==> config.mk <==
export PLATFORM = asap7
export DESIGN_NAME = mem_port_arbiter
export DESIGN_NICKNAME = d
export VERILOG_FILES = /design/src/rtl/mem_arb_pkg.sv /design/src/rtl/rr_priority_picker.sv /design/src/rtl/mem_port_arbiter.sv
export SDC_FILE = /design/constraint.sdc
export NUM_CORES = 1
export LEC_CHECK = 0
export ABC_CLOCK_PERIOD_IN_PS = 1435
export BUFFER_PORTS_ARGS = -buffer_cell BUFx2_ASAP7_75t_R
export CORE_ASPECT_RATIO = 1.1
export CORE_MARGIN = 2
export CORE_UTILIZATION = 30
export CORNER = WC
export DETAILED_ROUTE_END_ITERATION = 8
export SYNTH_ARGS = -nofsm -noshare
export SYNTH_HDL_FRONTEND = slang
export SYNTH_SLANG_ARGS = --single-unit
==> constraint.sdc <==
# times in ps, capacitances in fF
create_clock -name clock -period 1435 [get_ports clock]
set_input_delay 287 -clock clock [delete_from_list [all_inputs] [get_ports clock]]
set_output_delay 287 -clock clock [all_outputs]
set_load 2 [all_outputs]
==> src/rtl/mem_arb_pkg.sv <==
// Shared types and width helpers for the memory port B arbiter and its
// round-robin picker.
package mem_arb_pkg;

    typedef enum logic {
        OPEN   = 1'b0,
        LOCKED = 1'b1
    } arb_state_e;

    // Pointer width: clog2 of the requester count, at least one bit.
    function automatic int ptr_width(input int num_req);
        return (num_req > 1) ? $clog2(num_req) : 1;
    endfunction

    // Lock counter width: wide enough to hold MAX_LOCK itself.
    function automatic int cnt_width(input int max_lock);
        return $clog2(max_lock + 1);
    endfunction

endpackage

==> src/rtl/rr_priority_picker.sv <==
// Combinational round-robin picker: one-hot grant to the first requester at
// or after the pointer, wrapping modulo N, plus the winner index.
module rr_priority_picker
    import mem_arb_pkg::*;
#(
    parameter int N  = 3,
    parameter int PW = ptr_width(N)
) (
    input  logic [N-1:0]  req_i,
    input  logic [PW-1:0] ptr_i,
    output logic [N-1:0]  gnt_o,
    output logic [PW-1:0] idx_o,
    output logic          valid_o
);

    int cand;

    always_comb begin
        gnt_o   = '0;
        idx_o   = '0;
        valid_o = 1'b0;
        cand    = 0;
        for (int k = 0; k < N; k++) begin
            cand = int'(ptr_i) + k;
            if (cand >= N) begin
                cand = cand - N;
            end
            if (!valid_o && req_i[cand]) begin
                valid_o     = 1'b1;
                gnt_o[cand] = 1'b1;
                idx_o       = PW'(cand);
            end
        end
    end

endmodule

==> src/rtl/mem_port_arbiter.sv <==
// Round-robin arbiter sharing memory port B among NUM_REQ masters, with a
// bounded lock for atomic read-modify-write and a 2-cycle read pipeline.
module mem_port_arbiter
    import mem_arb_pkg::*;
#(
    parameter int NUM_REQ    = 3,
    parameter int ADDR_WIDTH = 16,
    parameter int DATA_WIDTH = 16,
    parameter int MAX_LOCK   = 8
) (
    input  logic                          clock,
    input  logic                          reset_n,
    input  logic [NUM_REQ-1:0]            req,
    input  logic [NUM_REQ-1:0]            lock,
    input  logic [NUM_REQ-1:0]            we,
    input  logic [NUM_REQ*ADDR_WIDTH-1:0] addr,
    input  logic [NUM_REQ*DATA_WIDTH-1:0] wdata,
    output logic [NUM_REQ-1:0]            gnt,
    output logic [NUM_REQ-1:0]            rvalid,
    output logic [DATA_WIDTH-1:0]         rdata,
    output logic [ADDR_WIDTH-1:0]         mem_address,
    output logic [DATA_WIDTH-1:0]         mem_write_data,
    output logic                          mem_write_enable,
    input  logic [DATA_WIDTH-1:0]         mem_read_data
);

    localparam int PTR_W = ptr_width(NUM_REQ);
    localparam int CNT_W = cnt_width(MAX_LOCK);
    localparam logic [CNT_W-1:0] CNT_MAX  = CNT_W'(MAX_LOCK);
    localparam logic [PTR_W-1:0] PTR_LAST = PTR_W'(NUM_REQ - 1);

    arb_state_e             state_q, state_d;
    logic [PTR_W-1:0]       ptr_q, ptr_d;
    logic [PTR_W-1:0]       owner_q, owner_d;
    logic [CNT_W-1:0]       cnt_q, cnt_d;
    logic [ADDR_WIDTH-1:0]  mem_addr_q;
    logic [DATA_WIDTH-1:0]  mem_wdata_q;
    logic                   mem_we_q;
    logic                   rd_pend_q;
    logic [PTR_W-1:0]       rd_owner_q;
    logic [DATA_WIDTH-1:0]  rdata_q;
    logic [NUM_REQ-1:0]     rvalid_q;

    logic [ADDR_WIDTH-1:0]  addr_arr  [NUM_REQ];
    logic [DATA_WIDTH-1:0]  wdata_arr [NUM_REQ];

    for (genvar gi = 0; gi < NUM_REQ; gi++) begin : g_slice
        assign addr_arr[gi]  = addr[gi*ADDR_WIDTH +: ADDR_WIDTH];
        assign wdata_arr[gi] = wdata[gi*DATA_WIDTH +: DATA_WIDTH];
    end

    // While locked, only the owner is visible to the picker.
    logic [NUM_REQ-1:0] req_eff;
    logic [PTR_W-1:0]   pick_ptr;
    logic [NUM_REQ-1:0] pick_gnt;
    logic [PTR_W-1:0]   win;
    logic               pick_valid;
    logic               xfer;

    assign req_eff  = (state_q == LOCKED) ? (req & (NUM_REQ'(1) << owner_q)) : req;
    assign pick_ptr = (state_q == LOCKED) ? owner_q : ptr_q;

    rr_priority_picker #(
        .N  (NUM_REQ),
        .PW (PTR_W)
    ) u_picker (
        .req_i   (req_eff),
        .ptr_i   (pick_ptr),
        .gnt_o   (pick_gnt),
        .idx_o   (win),
        .valid_o (pick_valid)
    );

    assign gnt  = reset_n ? pick_gnt : '0;
    assign xfer = reset_n & pick_valid;

    always_comb begin
        state_d = state_q;
        ptr_d   = ptr_q;
        owner_d = owner_q;
        cnt_d   = cnt_q;
        case (state_q)
            OPEN: begin
                if (xfer) begin
                    ptr_d = (win == PTR_LAST) ? '0 : win + 1'b1;
                    if (lock[win]) begin
                        state_d = LOCKED;
                        owner_d = win;
                        cnt_d   = CNT_W'(1);
                    end
                end
            end
            LOCKED: begin
                cnt_d = (cnt_q == CNT_MAX) ? CNT_MAX : cnt_q + 1'b1;
                // Forced release still accepts an owner transfer this cycle.
                if ((xfer && !lock[owner_q]) || (cnt_q == CNT_MAX)) begin
                    state_d = OPEN;
                    ptr_d   = (owner_q == PTR_LAST) ? '0 : owner_q + 1'b1;
                    cnt_d   = '0;
                end
            end
            default: begin
                state_d = OPEN;
            end
        endcase
    end

    always_ff @(posedge clock or negedge reset_n) begin
        if (!reset_n) begin
            state_q     <= OPEN;
            ptr_q       <= '0;
            owner_q     <= '0;
            cnt_q       <= '0;
            mem_addr_q  <= '0;
            mem_wdata_q <= '0;
            mem_we_q    <= 1'b0;
            rd_pend_q   <= 1'b0;
            rd_owner_q  <= '0;
            rdata_q     <= '0;
            rvalid_q    <= '0;
        end else begin
            state_q   <= state_d;
            ptr_q     <= ptr_d;
            owner_q   <= owner_d;
            cnt_q     <= cnt_d;
            mem_we_q  <= xfer & we[win];
            rd_pend_q <= xfer & ~we[win];
            if (xfer) begin
                mem_addr_q  <= addr_arr[win];
                mem_wdata_q <= wdata_arr[win];
                rd_owner_q  <= win;
            end
            // Memory read data settles at the falling edge of the issue cycle.
            if (rd_pend_q) begin
                rdata_q <= mem_read_data;
            end
            rvalid_q <= rd_pend_q ? (NUM_REQ'(1) << rd_owner_q) : '0;
        end
    end

    assign mem_address      = mem_addr_q;
    assign mem_write_data   = mem_wdata_q;
    assign mem_write_enable = mem_we_q;
    assign rdata            = rdata_q;
    assign rvalid           = rvalid_q;

endmodule

# Yosys cells after proc, flatten, opt, wreduce, memory -nomap -nowiden
# Cells that the tools add are included.
[op_classes]
n_addsub = 8
magnitude_cmp = 12
eq_ne = 6
shifts = 2
reduce_logical = 13
n_mux = 57
bitwise = 9
[op_table]
columns = ["op", "n"]
rows = [
  ["$ge 32x1->1 const B", 3],
  ["$lt 32x4->1 const B", 3],
  ["$mux 32", 3],
  ["$bmux 16 s2", 2],
  ["$ge 32x3->1 const B", 2],
  ["$mux 16", 4],
  ["$sub 32x3->32 const B", 2],
  ["$mux 1", 18],
  ["$mux 3", 6],
  ["$mux 2", 8],
  ["$mux 4", 4],
  ["$bmux 1 s2", 6],
  ["$pmux 4 s2", 1],
  ["$demux 1 s2", 3],
  ["$logic_and 1x1->1", 6],
  ["$lt 2x3->1 const B", 2],
  ["$or 3x3->3", 2],
  ["$shl 1x2->3 const A", 2],
  ["$add 2x1->2 const B", 2],
  ["$add 4x1->4 const B", 1],
  ["$eq 2x2->1 const B", 2],
  ["$eq 4x4->1 const B", 1],
  ["$ne 2x2->1 const B", 2],
  ["$pmux 2 s2", 1],
  ["other kinds (15)", 21],
]
[word_totals]
reg_bits = 64

# Logic depth before layout (Yosys ltp)
# Gate-level depths: netlist of the first run.
[logic_depth]
depth_word = 18
ltp_mapped = 11
mapped_depth_nobuf = 8

# Modules after synthesis
# A second synthesis of the first run with hierarchy kept.
[unflattened]
cells_unflattened = 396
hier_area_um2 = 53.363
[modules_own_cells]
columns = ["mod", "area_each_um2", "cells_per_inst", "n_inst", "seq_area_each_um2"]
rows = [
  ["mem_port_arbiter", 51.934, 381, 1, 24.261],
  ["rr_priority_picker", 1.429, 15, 1, 0.000],
]

# Worst setup path before layout of the first run
# OpenSTA, ideal clock, no wires.
[synth_path]
kind = "input -> output"
from = "input req[1]"
to = "output gnt[1]"
path_slack_ps = 532.4
t_arrival_ps = 615.6
required_ps = 1148.0
stages = 8
path_cell_list = "AND2x2 -> AND2x2 -> OR3x1 -> OR4x1 -> BUFx3 -> NAND2x2 -> BUFx2 -> AND2x2"
[synth_between]
elab_chain_cells = 13
[synth_rtl]
columns = ["element", "line", "source"]
rows = [
  ["from (decl)", "mem_port_arbiter.sv:13", "input logic [NUM_REQ-1:0] req,"],
  ["$and 3x3->3", "mem_port_arbiter.sv:60", "assign req_eff = (state_q == LOCKED) ? (req & (NUM_REQ'(1) << owner_q)) : req;"],
  ["$mux 3 (*)", "mem_port_arbiter.sv:60", ""],
  ["$bmux 1 s2", "rr_priority_picker.sv:28", "if (!valid_o && req_i[cand]) begin"],
  ["$mux 1 (not written as such) (2 in a row)", "rr_priority_picker.sv:28", ""],
  ["$mux 1", "rr_priority_picker.sv:28", ""],
  ["$logic_not 1->1", "rr_priority_picker.sv:28", ""],
  ["$logic_and 1x1->1", "rr_priority_picker.sv:28", ""],
  ["$mux 1", "rr_priority_picker.sv:28", ""],
  ["$logic_not 1->1", "rr_priority_picker.sv:28", ""],
  ["$logic_and 1x1->1", "rr_priority_picker.sv:28", ""],
  ["$mux 3 (*)", "rr_priority_picker.sv:28", ""],
  ["$mux 3 (*)", "mem_port_arbiter.sv:74", "assign gnt = reset_n ? pick_gnt : '0;"],
  ["to (decl)", "mem_port_arbiter.sv:18", "output logic [NUM_REQ-1:0] gnt,"],
]
# Every way passes the cells marked *; elsewhere a longest branch is shown, timed or not. The select of a mux whose other input is x is not followed.

# Worst setup path in the final report of the first run
[layout_path]
from = "register state_q"
to = "output gnt[1]"
[layout_between]
elab_chain_cells = 14
[layout_rtl]
columns = ["element", "line", "source"]
rows = [
  ["from (decl)", "mem_port_arbiter.sv:32", "arb_state_e state_q, state_d;"],
  ["from (signal assigned)", "mem_port_arbiter.sv:122", "state_q <= state_d;"],
  ["branches (longest 12 deep; another with $sub 32x3->32)", "n/a", ""],
  ["$mux 3 (*)", "rr_priority_picker.sv:28", ""],
  ["$mux 3 (*)", "mem_port_arbiter.sv:74", ""],
]
# Mark *: on every way between the ends. The select of a mux whose other input is x is not followed.

==> reports/metrics.csv, run 1 <==
metric;value;unit
status;finished, final reports clean;
critical path arrival;821;ps
final hold vios;0;
Setup Fix Bufs, Post-CTS;0;
part of the cycle the worst path needs;77.23;%
share of the synthesized area in the top cell type;42.16;%
final layout net count;796;
CTS sink count;64;
Routed WL;1.706;mm
share of cells above drive strength 1;44.90;%
Clk Latency, worst-skew pair;91;ps
setup_tns;0;ps
minimum clock period;1108;ps
Max-Cap Viols;0;
Layout Skew;6.519;ps
drt pass-1 iters;3;
WP data required;1148;ps
CTS Hold Bufs;0;
root buf cell;BUFx4;
Crit path depth;7;
CTS clk-pin slew, worst paths;32;ps
Startpoint Class;register;
Fillers;996;
Area Overhead vs Synth;31.82;%
critical-path maximum fanout;37;
Die H;18.53;µm
# DRC;0;
Initial Utilization;30.65;%
die area;318.7;µm²
pwr/cell area;4277;nW/µm²
die extent in x;17.21;µm
synth warn;1;
Tightest Pin Transition;217.9;ps
fin. max-slew vios;0;
Post-Syn Area;57.55;µm²
Most used DFF post-synth;DFFASRHQNx1;
WP buf/inv;2;
post-DP HPWL;1.365;mm
CORE AREA;187.8;µm²
first-pass GRT wire length;2.597;mm
Avg Vias per Cell;6.285;
leading area contributor after synthesis;DFFASRHQNx1;
CP peak stage delay;181;ps
# rows;53;
worst-path cell chain;INVx2 -> OR4x1 -> AND2x2 -> OA31x2 -> NAND2x2 -> AND2x2 -> BUFx2;
CTS resizes;0;
Setup crit end kind;output pin;
global route overflow;0;
hold depth;1;
Worst VDD drop;0.001130;V
vias in the first global route;4817;
CTS Buffer Depth;2;
Post-Synthesis Cells;449;
CTS buffer count;9;
TritonCTS clock tree;built;
Top delay family on crit path;simple AND/OR/NAND/NOR gates;
Area contributors post-synth;DFFASRHQNx1 42%, AO21x1 13%, OA21x2 12%;
antenna cells;0;
Achievable Freq;0.9023;GHz
Top Ports;178;
wire per inst;2.179;µm
RSZ-0062 raised after global routing;false;
syn avg cell area;0.1282;µm²
DR iter-0 viols;65;
Worst R2R Path Depth;8;
kind of critical path;reg -> out;
H-tree Lvls;3;
via count;4921;
final setup violating endpoints;0;
largest net degree at the start of global routing;43;
Post-synth ARST share;100.0;%
Slew headroom;31.90;%
Crit path top cell by count;AND2x2;
DP Worst Slack;347.5;ps
Netlist cell types;32;
worst setup margin;326.7;ps
DRT antenna net count;0;
Worst path slowest cell;DFFASRHQNx1;
Pleak;737.7;nW
GRT Total Usage;6.412;%
Placer Congestion;0.5671;
Hold Crit Class;reg -> reg;
sequential share of the synthesized area;42.16;%
I/O Buffers;177;
number of synthesized register bits;64;
==> power breakdown <==
group	switching [mW]	total, mW	internal, mW
clock network	0.0141	0.0306	0.0165
registers	0.0115	0.0812	0.0695
logic	0.103	0.213	0.109
total	0.129	0.324	0.195
==> synthesized netlist by cell type, types with 4 or more instances <==
cell type and number:
BUFx2 26, AO221x1 4, DFFASRHQNx1 64, AND3x1 43, NAND2x1 7, AND4x1 4, OAI21x1 4, AND2x2 29
OR4x1 6, OA21x2 66, AOI21x1 5, INVx1 66, AO21x1 88, OR3x1 9
==> cells in the final DEF (no fill, tap or decap), types with 2 or more instances in the layout <==
master	instances
AO221x1	3
AND2x2	29
BUFx2	179
OR4x1	6
AND3x1	43
OR3x1	9
BUFx4	9
OA211x2	3
NAND2x1	7
NOR3x1	3
DFFASRHQNx1	64
XNOR2x2	3
BUFx8	4
OA21x2	66
AO21x1	88
NOR2x1	2
TIEHIx1	64
OAI22x1	2
AND4x1	4
AOI21x1	5
INVx3	2
BUFx3	2
INVx1	66
OAI21x1	4
==> path summary, 6_finish.rpt <==
check / start / to / slack, ps
min in group asynchronous: reset_n / rdata[10]$_DFFE_PN0P_ / 222
max: state_q$_DFF_PN0_ / gnt[1] / 327
max in group asynchronous: reset_n / owner_q[0]$_DFFE_PN0P_ / 1046
min reg2reg: cnt_q[3]$_DFFE_PN0P_ / cnt_q[3]$_DFFE_PN0P_ / 90
max reg2reg: state_q$_DFF_PN0_ / mem_write_data[15]$_DFFE_PN0P_ / 641
min: cnt_q[3]$_DFFE_PN0P_ / cnt_q[3]$_DFFE_PN0P_ / 90
==> kinds of logic after synthesis <==
| group | after synthesis | synth area share [%] |
|---|---|---|
| compound gates | 175 | 30.02 |
| buf+inv | 98 | 9.526 |
| simple gates | 107 | 17.08 |
| flops | 64 | 42.16 |
| other cells | 1 | 0.07601 |
| xor+xnor | 4 | 1.140 |
==> area by class of cell <==
cell class	instances	area, µm²	share of cell area (%)
Clock inverter	2	0.1458	0.1922
Multi-Input combinational cell	286	27.77	36.61
Inverter	67	2.945	3.882
Clock buffer	13	1.618	2.133
Sequential cell	64	24.26	31.98
Tie cell	64	2.799	3.690
Timing Repair Buffer	181	13.22	17.43
Tap cell	106	3.091	4.075
==> routing by layer <==
metal / global-route usage, % / vias up / routed length [µm]
M1: - / 1904 / -
M2: 13.27 / 2594 / 633
M3: 11.77 / 322 / 752
M4: 2.889 / 101 / 176
M5: 3.764 / 0 / 144
M6: 0 / 0 / 0
M7: 0 / - / 0
==> through the flow <==
step / cells / cell area, µm² / power, mW / hold slack, ps / utilization (%)
6_report: 783 / 75.86 / 0.3244 / 89.64 / 40.40
5_1_grt: 783 / 75.86 / 0.3406 / 91.82 / 40.40
4_1_cts: 783 / 75.86 / 0.3274 / 88.40 / 40.40
3_3_place_gp: 768 / 74.10 / 0.2950 / 87.13 / 39.46
3_5_place_dp: 768 / 74.10 / 0.2966 / 87.23 / 39.46
2_1_floorplan: 512 / 60.30 / 0.2604 / 83.17 / -
==> sequential cells by signal, summed over array words and instances (netlist names) <==
signal and count:
cnt_q 4, mem_address 16, mem_write_data 16, mem_write_enable 1, owner_q 2, ptr_q 2, rd_owner_q 2, rd_pend_q 1
rdata 16, rvalid 3, state_q 1
No activity file was read; power rests on OpenSTA's default activity.
==> run 2, diff against run 1 <==
--- a/config.mk
+++ b/config.mk
@@ -5,7 +5,7 @@
 export SDC_FILE = /design/constraint.sdc
 export NUM_CORES = 1
 export LEC_CHECK = 0
-export ABC_CLOCK_PERIOD_IN_PS = 1435
+export ABC_CLOCK_PERIOD_IN_PS = 1015
 export BUFFER_PORTS_ARGS = -buffer_cell BUFx2_ASAP7_75t_R
 export CORE_ASPECT_RATIO = 1.1
 export CORE_MARGIN = 2
==> constraint.sdc (replaced) <==
# times in ps, capacitances in fF
create_clock -name clock -period 1015 [get_ports clock]
set_input_delay 203 -clock clock [delete_from_list [all_inputs] [get_ports clock]]
set_output_delay 203 -clock clock [all_outputs]
set_load 2 [all_outputs]
==> run 2 against run 1 <==
Die area unchanged. Via count shrank 0.22%. Worst hold slack worse by 2.3 ps. Clock skew down 0.23 ps. Total power rose by 42%. Non-clock buffer count grew 3. Utilization is 0.10 points higher. Worst setup slack worse by 180 ps. Global-route usage up 0.14 points. Clock-buffer cell count up 1. First-iteration DRC count increased by 91%.
==> reports/metrics.csv, run 2 (same netlist as run 1, synthesis figures left out) <==
metric;value;unit;change
status;finished, final reports clean;;unchanged
Max-Cap Viols;0;;unchanged
Routed WL;1.745;mm;was 1.706 mm
H-tree Lvls;3;;unchanged
Worst R2R Path Depth;8;;unchanged
Reg2Reg Setup Slack;226;ps;was 641 ps
final layout net count;799;;was 796
commonest cells after routing, fill and taps aside;184 x BUFx2, 88 x AO21x1, 66 x INVx1, 66 x OA21x2;;was 179 x BUFx2, 88 x AO21x1, 66 x INVx1, 66 x OA21x2
die extent in x;17.21;µm;unchanged
critical path arrival;663;ps;was 821 ps
DRT antenna net count;0;;unchanged
CTS clk-pin slew, worst paths;30;ps;was 32 ps
post-DP HPWL;1.395;mm;was 1.365 mm
CTS Hold Bufs;0;;unchanged
Placer Congestion;0.5458;;was 0.5671
Avg Vias per Cell;6.239;;was 6.285
CTS resizes;0;;unchanged
largest net degree at the start of global routing;37;;was 43
RSZ-0062 raised after global routing;false;;unchanged
Worst R2R Start;state_q$_DFF_PN0_;;unchanged
antenna cells;0;;unchanged
minimum clock period;865.7;ps;
# DRC;0;;unchanged
Pleak;740.1;nW;was 737.7 nW
Tot Pwr;461.0;µW;was 324.4 µW
final setup violating endpoints;0;;unchanged
GRT Total Usage;6.556;%;was 6.412%
Setup crit end kind;output pin;;unchanged
Area Overhead vs Synth;32.15;%;was 31.82%
wire per inst;2.217;µm;was 2.179 µm
WP data required;812;ps;was 1148 ps
Clk Latency, worst-skew pair;92;ps;was 91 ps
global route overflow;0;;unchanged
via count;4910;;was 4921
CTS buffer count;9;;unchanged
Slew headroom;30.26;%;was 31.90%
Layout Skew;6.284;ps;was 6.519 ps
Die H;18.53;µm;unchanged
Initial Utilization;30.65;%;unchanged
Hold Crit Class;reg -> reg;;unchanged
vias in the first global route;4809;;was 4817
kind of critical path;reg -> out;;unchanged
share of cells above drive strength 1;45.23;%;was 44.90%
die area;318.7;µm²;unchanged
final hold vios;0;;unchanged
final instance area;76.05;µm²;was 75.86 µm²
hold depth;1;;unchanged
first-pass GRT wire length;2.637;mm;was 2.597 mm
CTS Buffer Depth;2;;unchanged
most common cell after layout, fill and taps aside;BUFx2;;unchanged
Top Ports;178;;unchanged
critical-path maximum fanout;18;;was 37
worst hold start;cnt_q[3]$_DFFE_PN0P_;;unchanged
CTS sink count;64;;unchanged
Reg-to-Reg End;cnt_q[2]$_DFFE_PN0P_;;was mem_write_data[15]$_DFFE_PN0P_
Worst VDD drop;0.001982;V;was 0.001130 V
part of the cycle the worst path needs;85.29;%;
hold slack;87.31;ps;was 89.64 ps
Setup Fix Bufs, Post-CTS;0;;unchanged
DR iter-0 viols;124;;was 65
I/O Buffers;177;;unchanged
pwr/cell area;6062;nW/µm²;was 4277 nW/µm²
Achievable Freq;1.155;GHz;
Fillers;1012;;was 996
# rows;53;;unchanged
Hold EP;cnt_q[3]$_DFFE_PN0P_;;unchanged
root buf cell;BUFx4;;unchanged
CORE AREA;187.8;µm²;unchanged
Startpoint Class;register;;unchanged
drt pass-1 iters;4;;was 3
Tightest Pin Transition;223.2;ps;was 217.9 ps
setup_tns;0;ps;unchanged
fin. max-slew vios;0;;unchanged
placed cell areas;74.31;µm²;was 74.10 µm²
TritonCTS clock tree;built;;unchanged
run 2: where the power goes:
group	leakage (nW)	internal, mW	switching (mW)	total, mW
logic	565	0.156	0.147	0.304
clock network	28.8	0.0223	0.0205	0.0428
registers	146	0.0983	0.0163	0.115
total	740	0.277	0.184	0.461
run 2: worst max path at each step:
| stage | startpoint | end | slack, ps | depth (start not counted) |
|---|---|---|---|---|
| 2_1_floorplan | req[1] | gnt[1] | 280 | 8 |
| 3_3_place_gp | req[1] | gnt[1] | 249 | 8 |
| 3_5_place_dp | req[1] | mem_write_data[15]$_DFFE_PN0P_ | 244 | 10 |
| 4_1_cts | state_q$_DFF_PN0_ | gnt[1] | 146 | 7 |
| 5_1_grt | state_q$_DFF_PN0_ | gnt[1] | 116 | 7 |
| 6_report | state_q$_DFF_PN0_ | gnt[1] | 149 | 7 |
run 2: worst max-delay path: stages (launching register included):
cell	delay, ps
DFFASRHQNx1	181
INVx2	70
AND3x1	51
OA21x2	49
OR4x1	108
NAND2x2	35
AND2x2	39
BUFx2	35
run 2: layer usage:
| layer | up-vias | wire (µm) | part of all wire (%) | GRT usage [%] |
|---|---|---|---|---|
| M7 | - | 0 | 0 | 0 |
| M6 | 0 | 0 | 0 | 0 |
| M5 | 0 | 130 | 7.4 | 3.183 |
| M4 | 102 | 208 | 12 | 3.630 |
| M3 | 318 | 769 | 44 | 12.08 |
| M2 | 2581 | 636 | 36 | 13.47 |
| M1 | 1909 | - | - | - |
run 2: cell type report:
cell class	instances	area, µm²	share of cell area, %
clock buffer	14	1.589	2.090
clock inverter	2	0.1458	0.1917
inverter	67	2.945	3.873
multi-input combinational	286	27.77	36.52
sequential	64	24.26	31.90
tap	106	3.091	4.064
tie	64	2.799	3.681
timing repair buffer	184	13.44	17.68
run 2: per-stage QoR:
stage / setup WS (ps) / instances / util (%)
finish: 149.3 / 787 / 40.50
global route: 116.2 / 787 / 40.50
CTS: 146.3 / 787 / 40.50
detailed placement: 243.7 / 771 / 39.58
global placement: 249.1 / 771 / 39.58
floorplan: 280.4 / 512 / -
==> run 3, diff against run 2 <==
--- a/config.mk
+++ b/config.mk
@@ -5,6 +5,7 @@
 export SDC_FILE = /design/constraint.sdc
 export NUM_CORES = 1
 export LEC_CHECK = 0
+export ABC_AREA = 1
 export ABC_CLOCK_PERIOD_IN_PS = 1015
 export BUFFER_PORTS_ARGS = -buffer_cell BUFx2_ASAP7_75t_R
 export CORE_ASPECT_RATIO = 1.1
==> run 3 against run 2 <==
First-iteration DRC count decreased by 64%. Non-clock buffer count fell by 2. Total power up 14%. Combinational power is 18% higher. Critical path type unchanged.
==> reports/metrics.csv, run 3 <==
metric;value;unit;change
status;finished, final reports clean;;unchanged
Post-Layout Cell Count;792;;was 787
Tightest Pin Transition;275.8;ps;was 223.2 ps
commonest cells after routing, fill and taps aside;181 x BUFx2, 71 x INVx1, 64 x DFFASRHQNx1, 64 x TIEHIx1, 43 x OAI21x1;;was 184 x BUFx2, 88 x AO21x1, 66 x INVx1, 66 x OA21x2
total internal power;272.4;µW;was 276.7 µW
Die H;18.96;µm;was 18.53 µm
worst setup margin;186.0;ps;was 149.3 ps
Clk pwr share;8.7;%;was 9.3%
most common cell after layout, fill and taps aside;BUFx2;;unchanged
count leader, synth;INVx1;;was AO21x1
# DRC;0;;unchanged
synth warn;1;;unchanged
Post-synth ARST share;100.0;%;unchanged
fin. max-slew vios;0;;unchanged
WP data required;812;ps;about the same
Avg Vias per Cell;6.332;;was 6.239
# rows;54;;was 53
Gate power share;68.1;%;was 65.8%
final hold vios;0;;unchanged
vias in the first global route;4905;;was 4809
Tot Pwr;527.1;µW;was 461.0 µW
CTS buffer count;9;;unchanged
Worst VDD drop;0.001563;V;was 0.001982 V
final layout net count;803;;was 799
antenna cells;0;;unchanged
die extent in x;17.60;µm;was 17.21 µm
pwr/cell area;6578;nW/µm²;was 6062 nW/µm²
sequential share of power;23.2;%;was 24.9%
root buf cell;BUFx4;;unchanged
Netlist cell types;29;;was 32
worst-path cell chain;INVx2 -> NAND2x1 -> NAND2x2 -> NOR2x2 -> NAND2x1 -> NAND2x1 -> NOR2x1 -> NAND2x1 -> OAI21x1 -> NOR2x2 -> NOR2x2 -> BUFx2;;was INVx2 -> AND3x1 -> OA21x2 -> OR4x1 -> NAND2x2 -> AND2x2 -> BUFx2
Setup Fix Bufs, Post-CTS;0;;unchanged
hold slack;83.02;ps;was 87.31 ps
via count;5015;;was 4910
I/O Buffers;177;;unchanged
GRT Total Usage;6.295;%;was 6.556%
Synth top cells by count;73 x INVx1, 64 x DFFASRHQNx1, 43 x OAI21x1;;was 88 x AO21x1, 66 x INVx1, 66 x OA21x2
Post-Syn Area;61.02;µm²;was 57.55 µm²
leading area contributor after synthesis;DFFASRHQNx1;;unchanged
WL M4;170;µm;was 208 µm
wire per inst;2.218;µm;was 2.217 µm
Area Overhead vs Synth;31.33;%;was 32.15%
CTS resizes;0;;unchanged
Area contributors post-synth;DFFASRHQNx1 40%, OAI21x1 8.2%, AOI21x1 7.8%;;was DFFASRHQNx1 42%, AO21x1 13%, OA21x2 12%
DR iter-0 viols;45;;was 124
sequential share of the synthesized area;39.76;%;was 42.16%
Top delay family on crit path;simple AND/OR/NAND/NOR gates;;unchanged
critical-path maximum fanout;11;;was 18
critical path arrival;626;ps;was 663 ps
TritonCTS clock tree;built;;unchanged
Sw Share;48.19;%;was 39.83%
routed wl M3;776;µm;was 769 µm
largest net degree at the start of global routing;48;;was 37
Clk Latency, worst-skew pair;91;ps;was 92 ps
Most used DFF post-synth;DFFASRHQNx1;;unchanged
die area;333.6;µm²;was 318.7 µm²
CTS sink count;64;;unchanged
Hold Crit Class;reg -> reg;;unchanged
H-tree Lvls;3;;unchanged
Psw;254.0;µW;was 183.6 µW
DP Worst Slack;201.8;ps;was 243.7 ps
DRT M2 WL;575;µm;was 636 µm
post-DP HPWL;1.434;mm;was 1.395 mm
Layout Skew;6.217;ps;was 6.284 ps
RSZ-0062 raised after global routing;false;;unchanged
share of cells above drive strength 1;37.57;%;was 45.23%
share of the synthesized area in the top cell type;39.76;%;was 42.16%
Setup crit end kind;output pin;;unchanged
Achievable Freq;1.206;GHz;was 1.155 GHz
Slew headroom;13.81;%;was 30.26%
Pleak;720.1;nW;was 740.1 nW
Post-Synthesis Cells;448;;was 449
global route overflow;0;;unchanged
first-pass GRT wire length;2.649;mm;was 2.637 mm
setup_tns;0;ps;unchanged
CTS clk-pin slew, worst paths;34;ps;was 30 ps
Placed Cells;777;;was 771
Startpoint Class;register;;unchanged
CTS Buffer Depth;2;;unchanged
CTS Hold Bufs;0;;unchanged
number of synthesized register bits;64;;unchanged
Crit path top cell by count;NAND2x1;;
final setup violating endpoints;0;;unchanged
Max-Cap Viols;0;;unchanged
Placer Congestion;0.5635;;was 0.5458
drt pass-1 iters;4;;unchanged
part of the cycle the worst path needs;81.67;%;was 85.29%
kind of critical path;reg -> out;;unchanged
CP peak stage delay;102;ps;was 181 ps
syn avg cell area;0.1362;µm²;was 0.1282 µm²
WP buf/inv;2;;unchanged
Routed WL;1.757;mm;was 1.745 mm
DRT antenna net count;0;;unchanged
Worst path slowest cell;DFFASRHQNx1;;unchanged
CORE AREA;196.8;µm²;was 187.8 µm²
Top Ports;178;;unchanged
minimum clock period;829.0;ps;was 865.7 ps
Initial Utilization;31.00;%;was 30.65%
==> run 3: cell count changes after synthesis, moves of 14 or more <==
cell     delta
AOI21x1    +36
NAND2x1    +24
NOR2x1     +33
AO21x1     -65
BUFx2      -14
OAI21x1    +39
AND3x1     -38
AOI22x1    +31
AND2x2     -28
OA21x2     -30
==> run 3: final timing paths <==
| check | start | end | slack [ps] | cells past startpoint |
|---|---|---|---|---|
| setup / recovery | state_q$_DFF_PN0_ | gnt[1] | 186 | 12 |
| hold / removal | mem_address[15]$_DFFE_PN0P_ | mem_address[15]$_DFFE_PN0P_ | 83 | 1 |
| setup reg to reg | state_q$_DFF_PN0_ | mem_write_data[15]$_DFFE_PN0P_ | 193 | 14 |
| hold reg to reg | mem_address[15]$_DFFE_PN0P_ | mem_address[15]$_DFFE_PN0P_ | 83 | 1 |
| max in group asynchronous | reset_n | cnt_q[1]$_DFFE_PN0P_ | 675 | 2 |
| min in group asynchronous | reset_n | mem_address[15]$_DFFE_PN0P_ | 128 | 1 |
==> run 3: routing by layer <==
metal | vias to the layer above | part of all wire, % | global-route usage, %
M2 | 2649 | 33 | 12.02
M6 | 0 | 0 | 0
M1 | 1888 | - | -
M3 | 314 | 44 | 11.53
M7 | - | 0 | 0
M4 | 164 | 9.7 | 2.406
M5 | 0 | 13 | 5.321
==> run 3: cells by family (layout without fill, tap and decap cells) <==
| family | after synthesis | count (layout) | share of synthesized area, % |
|---|---|---|---|
| other | 1 | 64 | 0.07168 |
| flip-flops | 64 | 64 | 39.76 |
| AND/OR/NAND/NOR | 103 | 103 | 17.13 |
| AO/OA/AOI/OAI | 178 | 178 | 33.76 |
| XOR/XNOR | 1 | 1 | 0.2628 |
| buffers and inverters | 101 | 274 | 9.008 |
==> run 3: worst reg2reg max path, stage delays in order (launching register included) <==
cell and delay (ps):
DFFASRHQNx1 102, INVx2 57, NAND2x1 52, NAND2x2 48, NOR2x2 46, NAND2x1 41
NAND2x1 22, NOR2x1 21, NAND2x1 17, OAI21x1 40, NOR2x2 33, BUFx2 88
INVx4 135, OA21x2 66, AO21x1 28
==> run 3: through the flow <==
step           utilization (%)  cell area (µm²)
2_1_floorplan                -            63.77
3_3_place_gp             39.78            78.29
3_5_place_dp             39.78            78.29
4_1_cts                  40.71            80.13
5_1_grt                  40.71            80.13
6_report                 40.71            80.13
==> run 3: power by group through the flow <==
stage / Sequential [mW] / Combinational [mW] / Clock (mW)
after floorplan: 0.121 / 0.307 / 0
final: 0.122 / 0.359 / 0.0460
after detailed placement: 0.124 / 0.362 / 0
after global routing: 0.124 / 0.381 / 0.0491
after CTS: 0.122 / 0.363 / 0.0473
after global placement: 0.123 / 0.359 / 0
==> run 3: final cells by class <==
cell class	instances	area, µm²
clock buffers	14	1.750
tie cells	64	2.799
repair buffers	182	13.36
clock inverters	1	0.08748
multi-input cells	282	31.22
inverters	77	3.514
flip-flops and latches	64	24.26
well taps	108	3.149
fillers	1023	116.7
